===== src/rtl/i2c_pkg.sv =====
// Shared I2C definitions: FSM encoding, ACK polarity and SDA drive mnemonics.
// Used by both the I2C master and the I2C slave.
package i2c_pkg;

    localparam int unsigned I2C_BYTE_W    = 8;
    localparam int unsigned I2C_BIT_CNT_W = 3;

    localparam logic I2C_ACK  = 1'b0;
    localparam logic I2C_NACK = 1'b1;

    // Open-drain SDA enable: DRIVE pulls the line low, RELEASE lets it float high.
    localparam logic I2C_OEN_DRIVE   = 1'b1;
    localparam logic I2C_OEN_RELEASE = 1'b0;

    typedef enum logic [3:0] {
        ST_IDLE,
        ST_ADDR,
        ST_ACK_ADDR,
        ST_REG,
        ST_ACK_REG,
        ST_WRITE,
        ST_ACK_WR,
        ST_READ,
        ST_ACK_R,
        ST_WAIT
    } i2c_state_e;

endpackage


===== src/rtl/i2c_line_sync.sv =====
// SCL/SDA synchroniser with edge and START/STOP detection.
// All outputs are registered so the pulses and sampled SDA stay mutually aligned.
module i2c_line_sync #(
    parameter int unsigned SYNC_STAGES = 2
) (
    input  logic Clk,
    input  logic Reset,
    input  logic i_scl,
    input  logic i_sda,
    output logic o_scl_rise,
    output logic o_scl_fall,
    output logic o_start_det,
    output logic o_stop_det,
    output logic o_sda_s
);

    logic [SYNC_STAGES-1:0] r_scl_sync;
    logic [SYNC_STAGES-1:0] r_sda_sync;
    logic                   r_scl_d;
    logic                   r_sda_d;
    logic                   w_scl_s;
    logic                   w_sda_s;

    assign w_scl_s = r_scl_sync[SYNC_STAGES-1];
    assign w_sda_s = r_sda_sync[SYNC_STAGES-1];

    // Lines reset to the idle-high level so no edge is seen coming out of reset.
    always_ff @(posedge Clk or posedge Reset) begin
        if (Reset) begin
            r_scl_sync  <= '1;
            r_sda_sync  <= '1;
            r_scl_d     <= 1'b1;
            r_sda_d     <= 1'b1;
            o_scl_rise  <= 1'b0;
            o_scl_fall  <= 1'b0;
            o_start_det <= 1'b0;
            o_stop_det  <= 1'b0;
            o_sda_s     <= 1'b1;
        end else begin
            r_scl_sync  <= {r_scl_sync[SYNC_STAGES-2:0], i_scl};
            r_sda_sync  <= {r_sda_sync[SYNC_STAGES-2:0], i_sda};
            r_scl_d     <= w_scl_s;
            r_sda_d     <= w_sda_s;
            o_scl_rise  <= w_scl_s & ~r_scl_d;
            o_scl_fall  <= ~w_scl_s & r_scl_d;
            o_start_det <= w_scl_s & r_sda_d & ~w_sda_s;
            o_stop_det  <= w_scl_s & ~r_sda_d & w_sda_s;
            o_sda_s     <= w_sda_s;
        end
    end

endmodule


===== src/rtl/i2c_slave.sv =====
// I2C target with 7-bit address and 8-bit auto-incrementing register pointer.
// Serves a simple register-file port; SDA is open-drain, no clock stretching.
module i2c_slave
    import i2c_pkg::*;
#(
    parameter logic [6:0]  SLAVE_ADDR  = 7'h42,
    parameter int unsigned SYNC_STAGES = 2
) (
    input  logic       Clk,
    input  logic       Reset,
    input  logic       I2C_SCL_I,
    input  logic       I2C_SDA_I,
    output logic       I2C_SDA_OEn,
    output logic       I2C_SDA_O,
    output logic [7:0] Reg_Addr,
    output logic [7:0] Wr_Data,
    output logic       Wr_Strobe,
    output logic       Rd_Strobe,
    input  logic [7:0] Rd_Data,
    output logic       Busy
);

    localparam logic [I2C_BIT_CNT_W-1:0] LAST_BIT = '1;

    logic w_scl_rise;
    logic w_scl_fall;
    logic w_start;
    logic w_stop;
    logic w_sda_s;

    i2c_line_sync #(
        .SYNC_STAGES (SYNC_STAGES)
    ) u_line_sync (
        .Clk         (Clk),
        .Reset       (Reset),
        .i_scl       (I2C_SCL_I),
        .i_sda       (I2C_SDA_I),
        .o_scl_rise  (w_scl_rise),
        .o_scl_fall  (w_scl_fall),
        .o_start_det (w_start),
        .o_stop_det  (w_stop),
        .o_sda_s     (w_sda_s)
    );

    i2c_state_e               r_state,   w_state;
    logic [I2C_BIT_CNT_W-1:0] r_cnt,     w_cnt;
    logic [I2C_BYTE_W-1:0]    r_shift,   w_shift;
    logic [I2C_BYTE_W-1:0]    r_ptr,     w_ptr;
    logic [I2C_BYTE_W-1:0]    r_wr_data, w_wr_data;
    logic                     r_oen,     w_oen;
    logic                     r_busy,    w_busy;
    logic                     r_wr_stb,  w_wr_stb;
    logic                     r_rd_stb,  w_rd_stb;
    logic                     r_mack,    w_mack;
    logic                     r_rw,      w_rw;
    logic [I2C_BYTE_W-1:0]    w_rx_byte;

    always_ff @(posedge Clk or posedge Reset) begin
        if (Reset) begin
            r_state   <= ST_IDLE;
            r_cnt     <= '0;
            r_shift   <= '0;
            r_ptr     <= '0;
            r_wr_data <= '0;
            r_oen     <= I2C_OEN_RELEASE;
            r_busy    <= 1'b0;
            r_wr_stb  <= 1'b0;
            r_rd_stb  <= 1'b0;
            r_mack    <= I2C_NACK;
            r_rw      <= 1'b0;
        end else begin
            r_state   <= w_state;
            r_cnt     <= w_cnt;
            r_shift   <= w_shift;
            r_ptr     <= w_ptr;
            r_wr_data <= w_wr_data;
            r_oen     <= w_oen;
            r_busy    <= w_busy;
            r_wr_stb  <= w_wr_stb;
            r_rd_stb  <= w_rd_stb;
            r_mack    <= w_mack;
            r_rw      <= w_rw;
        end
    end

    always_comb begin
        w_state   = r_state;
        w_cnt     = r_cnt;
        w_shift   = r_shift;
        w_ptr     = r_ptr;
        w_wr_data = r_wr_data;
        w_oen     = r_oen;
        w_busy    = r_busy;
        w_wr_stb  = 1'b0;
        w_rd_stb  = 1'b0;
        w_mack    = r_mack;
        w_rw      = r_rw;
        w_rx_byte = {r_shift[I2C_BYTE_W-2:0], w_sda_s};

        // Pointer advances the cycle after a write strobe so Reg_Addr is stable during it.
        if (r_wr_stb) begin
            w_ptr = r_ptr + 8'd1;
        end

        case (r_state)
            ST_ADDR: begin
                if (w_scl_rise) begin
                    w_shift = w_rx_byte;
                    w_cnt   = r_cnt + 3'd1;
                    if (r_cnt == LAST_BIT) begin
                        if (w_rx_byte[7:1] == SLAVE_ADDR) begin
                            w_state = ST_ACK_ADDR;
                            w_rw    = w_rx_byte[0];
                        end else begin
                            w_state = ST_IDLE;
                            w_oen   = I2C_OEN_RELEASE;
                            w_busy  = 1'b0;
                        end
                    end
                end
            end
            ST_ACK_ADDR: begin
                // First fall starts the ACK low phase, the second ends it.
                if (w_scl_fall) begin
                    if (r_oen == I2C_OEN_RELEASE) begin
                        w_oen  = I2C_OEN_DRIVE;
                        w_busy = 1'b1;
                    end else begin
                        w_oen = I2C_OEN_RELEASE;
                        if (r_rw) begin
                            w_state  = ST_READ;
                            w_rd_stb = 1'b1;
                            w_cnt    = '0;
                        end else begin
                            w_state = ST_REG;
                        end
                    end
                end
            end
            ST_REG: begin
                if (w_scl_rise) begin
                    w_shift = w_rx_byte;
                    w_cnt   = r_cnt + 3'd1;
                    if (r_cnt == LAST_BIT) begin
                        w_ptr   = w_rx_byte;
                        w_state = ST_ACK_REG;
                    end
                end
            end
            ST_ACK_REG, ST_ACK_WR: begin
                if (w_scl_fall) begin
                    if (r_oen == I2C_OEN_RELEASE) begin
                        w_oen = I2C_OEN_DRIVE;
                    end else begin
                        w_oen   = I2C_OEN_RELEASE;
                        w_state = ST_WRITE;
                    end
                end
            end
            ST_WRITE: begin
                if (w_scl_rise) begin
                    w_shift = w_rx_byte;
                    w_cnt   = r_cnt + 3'd1;
                    if (r_cnt == LAST_BIT) begin
                        w_wr_data = w_rx_byte;
                        w_wr_stb  = 1'b1;
                        w_state   = ST_ACK_WR;
                    end
                end
            end
            ST_READ: begin
                // Rd_Data arrives one cycle after the strobe; its MSB goes out at once.
                if (r_rd_stb) begin
                    w_shift = Rd_Data;
                    w_oen   = Rd_Data[7] ? I2C_OEN_RELEASE : I2C_OEN_DRIVE;
                end else if (w_scl_fall) begin
                    if (r_cnt == LAST_BIT) begin
                        w_oen   = I2C_OEN_RELEASE;
                        w_cnt   = '0;
                        w_state = ST_ACK_R;
                    end else begin
                        w_shift = {r_shift[I2C_BYTE_W-2:0], 1'b0};
                        w_oen   = r_shift[6] ? I2C_OEN_RELEASE : I2C_OEN_DRIVE;
                        w_cnt   = r_cnt + 3'd1;
                    end
                end
            end
            ST_ACK_R: begin
                if (w_scl_rise) begin
                    w_mack = w_sda_s;
                    if (w_sda_s == I2C_ACK) begin
                        w_ptr = r_ptr + 8'd1;
                    end
                end else if (w_scl_fall) begin
                    if (r_mack == I2C_NACK) begin
                        w_state = ST_WAIT;
                    end else begin
                        w_state  = ST_READ;
                        w_rd_stb = 1'b1;
                        w_cnt    = '0;
                    end
                end
            end
            ST_IDLE, ST_WAIT: begin
            end
            default: begin
                w_state = ST_IDLE;
                w_oen   = I2C_OEN_RELEASE;
            end
        endcase

        // Bus conditions override everything; STOP has priority over START.
        if (w_stop) begin
            w_state = ST_IDLE;
            w_oen   = I2C_OEN_RELEASE;
            w_busy  = 1'b0;
        end else if (w_start) begin
            w_state = ST_ADDR;
            w_oen   = I2C_OEN_RELEASE;
            w_cnt   = '0;
        end
    end

    assign I2C_SDA_OEn = r_oen;
    assign I2C_SDA_O   = 1'b0;
    assign Reg_Addr    = r_ptr;
    assign Wr_Data     = r_wr_data;
    assign Wr_Strobe   = r_wr_stb;
    assign Rd_Strobe   = r_rd_stb;
    assign Busy        = r_busy;

endmodule

===== config.mk =====
export PLATFORM = ihp-sg13g2
export DESIGN_NAME = i2c_slave
export DESIGN_NICKNAME = d
export VERILOG_FILES = /design/src/rtl/i2c_pkg.sv /design/src/rtl/i2c_line_sync.sv /design/src/rtl/i2c_slave.sv
export SDC_FILE = /design/constraint.sdc
export NUM_CORES = 1
export LEC_CHECK = 0
export ABC_CLOCK_PERIOD_IN_PS = 2000
export BUFFER_PORTS_ARGS = -buffer_cell sg13g2_buf_4
export CORE_MARGIN = 25
export CORE_UTILIZATION = 35
export CTS_CLUSTER_SIZE = 5
export DETAILED_ROUTE_END_ITERATION = 10
export SLEW_MARGIN = 40
export SYNTH_ARGS = -nofsm -noshare
export SYNTH_HDL_FRONTEND = slang
export SYNTH_HIERARCHICAL = 1
export SYNTH_SLANG_ARGS = --single-unit

===== constraint.sdc =====
create_clock -name Clk -period 2 [get_ports Clk]
set_input_delay 0.3 -clock Clk [delete_from_list [all_inputs] [get_ports Clk]]
set_output_delay 0.3 -clock Clk [all_outputs]
set_load 0.02 [all_outputs]

==> flow_summary.yaml <==
grt:
  gr-total-overflow: 0
  groute.usage.overall_pct: 4.430
  grt_max_degree: 9
  grt_antenna_before_repair: 0
  busiest_layer: "Metal2"
  grt_first_pass_wirelength_mm: 14.60
  metal3_usage_pct: 7.247
  globalRoutemetal4Util_pct: 0
  grt_util_metal2_pct: 10.86
  grt_pass1_vias: 2306
hold_path:
  hold_path.class: "in -> reg"
  min_path_cells: 2
  min_to: "u_line_sync/r_sda_sync[0]"
  min_from: "I2C_SDA_I"
place:
  dp.cells: 326
  hpwl_mm: 7.122
  placed_cell_area_um2: 5249
  gp_congestion: 0.4783
  port_buffers: 31
synth:
  synth_most_common_cell: "dfrbpq_1"
  synth_seq_area_share_pct: 46.18
  ys_types: 36
  synth_area_leaders: "dfrbpq_1, mux2_1, o21ai_1, nor2_1, a22oi_1"
  yosysTopAreaCell: "dfrbpq_1"
  synth-seq-cells: 46
  synth.top_cell.area_share_pct: 46.18
  synth_cells: 286
  syn_nets: 298
  avgSynthCellArea_um2: 17.07
  ys_warn_count: 4
  netlist_area_um2: 4881
  synth-main-ff-cell: "dfrbpq_1"
  synth_common_cells: "dfrbpq_1, o21ai_1, mux2_1"
run_status:
  status: "complete, no violations"
detailed_routing:
  drc: 0
  dr.pass1.iters: 4
  routed_wl_mm: 9.011
  drt_first_iter_violations: 120
  ant_nets: 0
  routedWlPerCell_um: 26.74
  vias: 2203
  vias_per_cell: 6.537
clocking:
  htree_levels: 3
  postCtsHoldBufs: 0
  clkSinkCount: 46
  clk_pin_slew_ps: 50
  post_cts_resized: 0
  clockBufferDepth: 2
  clkLatencyLatePin_ps: 230
  cts_setup_buffers: 0
  cts_tree: "built"
  cts_buffers: 9
  cts_root_buffer: "buf_4"
flow_run:
  cap_viol_max_count: 0
worst_setup_path:
  critPathKind: "reg -> reg"
  reg2reg_depth: 7
  critPathRequiredTime_ps: 2110
  cp.arrival_ps: 1570
  start_kind: "flop"
  r2r_slack_ps: 540
  critPathCaptureType: "flop"
  r2r_end: "Reg_Addr[5]"
  cp_max_fo: 8
  r2r_start: "r_state[1]"
timing:
  period_needed_ps: 1463
  drv_fanout: 0
  finalSetupTns_ps: 0
  period_share_pct: 73.17
  slew_headroom_pct: 86.51
  setup_viol: 0
  tightest_slew_ps: 338.2
  final_hold_viol_count: 0
  slew_violations: 0
  fin_skew_ps: 7.103
  max_freq_mhz: 683.4
  grt_setup_unrepaired: "no"
floorplan:
  pin_count: 33
  dieArea_um2: 28250
  start_util_pct: 36.60
  die_w_um: 168.1
  core_region_area_um2: 13340
  die_y_um: 168.1
  n_tap_cell: 0
  row_count: 30
power:
  ir_drop_mv: 3.514
  finalPower_w: 0.001973
  power.density_nw_per_um2: 366.0
  p_leak_nw: 523.8
finish:
  syn2layout_area_growth_pct: 10.45
  fin_nets: 349
  final_area_um2: 5391
  fin_cells: 337
  drive_gt1_share_pct: 15.13
  num_antenna_cells: 0
## where the power goes
group / total [W] / internal (W) / switching (W)
sequential: 0.00142 / 0.00134 / 0.0000769
combinational: 0.000190 / 0.000103 / 0.0000868
clock: 0.000362 / 0.000168 / 0.000193
total: 0.00197 / 0.00162 / 0.000357
## worst max path at each step
| stage | start | endpoint | slack, ps | depth (start not counted) |
|---|---|---|---|---|
| after floorplan | Reset | Busy | 870 | 1 |
| final | r_state[1] | Reg_Addr[5] | 540 | 7 |
| after CTS | r_state[1] | Reg_Addr[5] | 560 | 7 |
| after global placement | r_state[0] | Wr_Data[2] | 630 | 5 |
| after global routing | r_state[1] | Reg_Addr[5] | 430 | 7 |
| after detailed placement | r_state[1] | Reg_Addr[5] | 580 | 7 |
## metrics by stage
step	util [%]	setup slack (ps)	hold WS [ps]
final	40.42	536.7	191.5
after global routing	40.42	432.0	166.2
after CTS	40.42	560.9	178.6
after detailed placement	39.36	584.0	188.0
after global placement	39.36	634.3	186.6
after floorplan	-	866.9	183.6
## flip-flops by register name (all words and copies together), names as in the netlist
signal and count:
u_line_sync/o_start_det 1, u_line_sync/o_scl_rise 1, u_line_sync/r_scl_sync 2, Reg_Addr 8, r_mack 1, Wr_Strobe 1
Rd_Strobe 1, I2C_SDA_OEn 1, u_line_sync/r_scl_d 1, u_line_sync/o_stop_det 1, u_line_sync/o_scl_fall 1, r_state 4
Busy 1, u_line_sync/r_sda_sync 2, u_line_sync/o_sda_s 1, r_cnt 3, Wr_Data 8, r_shift 7
r_rw 1
## critical path, stage by stage, from the launching register on
cell and delay, ps:
dfrbpq_1 250, buf_2 160, and2_1 170, and4_1 280
buf_1 170, buf_1 140, nand3b_1 100, nand3_1 80
## routing by layer
layer	routed length, um	vias up
Metal2	4720	1015
Metal3	4127	41
Metal4	164	0
Metal5	0	-
Metal1	-	1147
## cell families after synthesis
kind of cell	synth area share, %
simple gates	21.68
compound gates	14.19
flops	46.18
buf+inv	7.770
mux	10.04
other cells	0.1487
## cells in the final DEF, fill, tap and decap left out, types with 3 or more instances in the layout
| cell | n |
|---|---|
| nor2b_1 | 14 |
| nor2_1 | 20 |
| and2_1 | 10 |
| buf_1 | 23 |
| and4_1 | 4 |
| nor3_1 | 6 |
| nor4_2 | 3 |
| o21ai_1 | 31 |
| nand3b_1 | 5 |
| mux2_1 | 27 |
| dfrbpq_1 | 46 |
| inv_1 | 21 |
| buf_4 | 40 |
| a21o_1 | 7 |
| nand2_1 | 14 |
| or2_1 | 3 |
| a21oi_1 | 12 |
| nand4_1 | 3 |
| a221oi_1 | 4 |
| a22oi_1 | 13 |
| nand3_1 | 11 |
| and3_1 | 4 |
## final cells by class
cell class                      count  area (um^2)
Multi-Input combinational cell    203         2241
Sequential cell                    46         2253
Fill cell                         823         7945
Timing Repair Buffer               55        626.0
Clock buffer                        9        130.6
Clock inverter                      2        10.89
Inverter                           21        121.6
Tie cell                            1        7.258
Power figures use the tool's default switching activity.
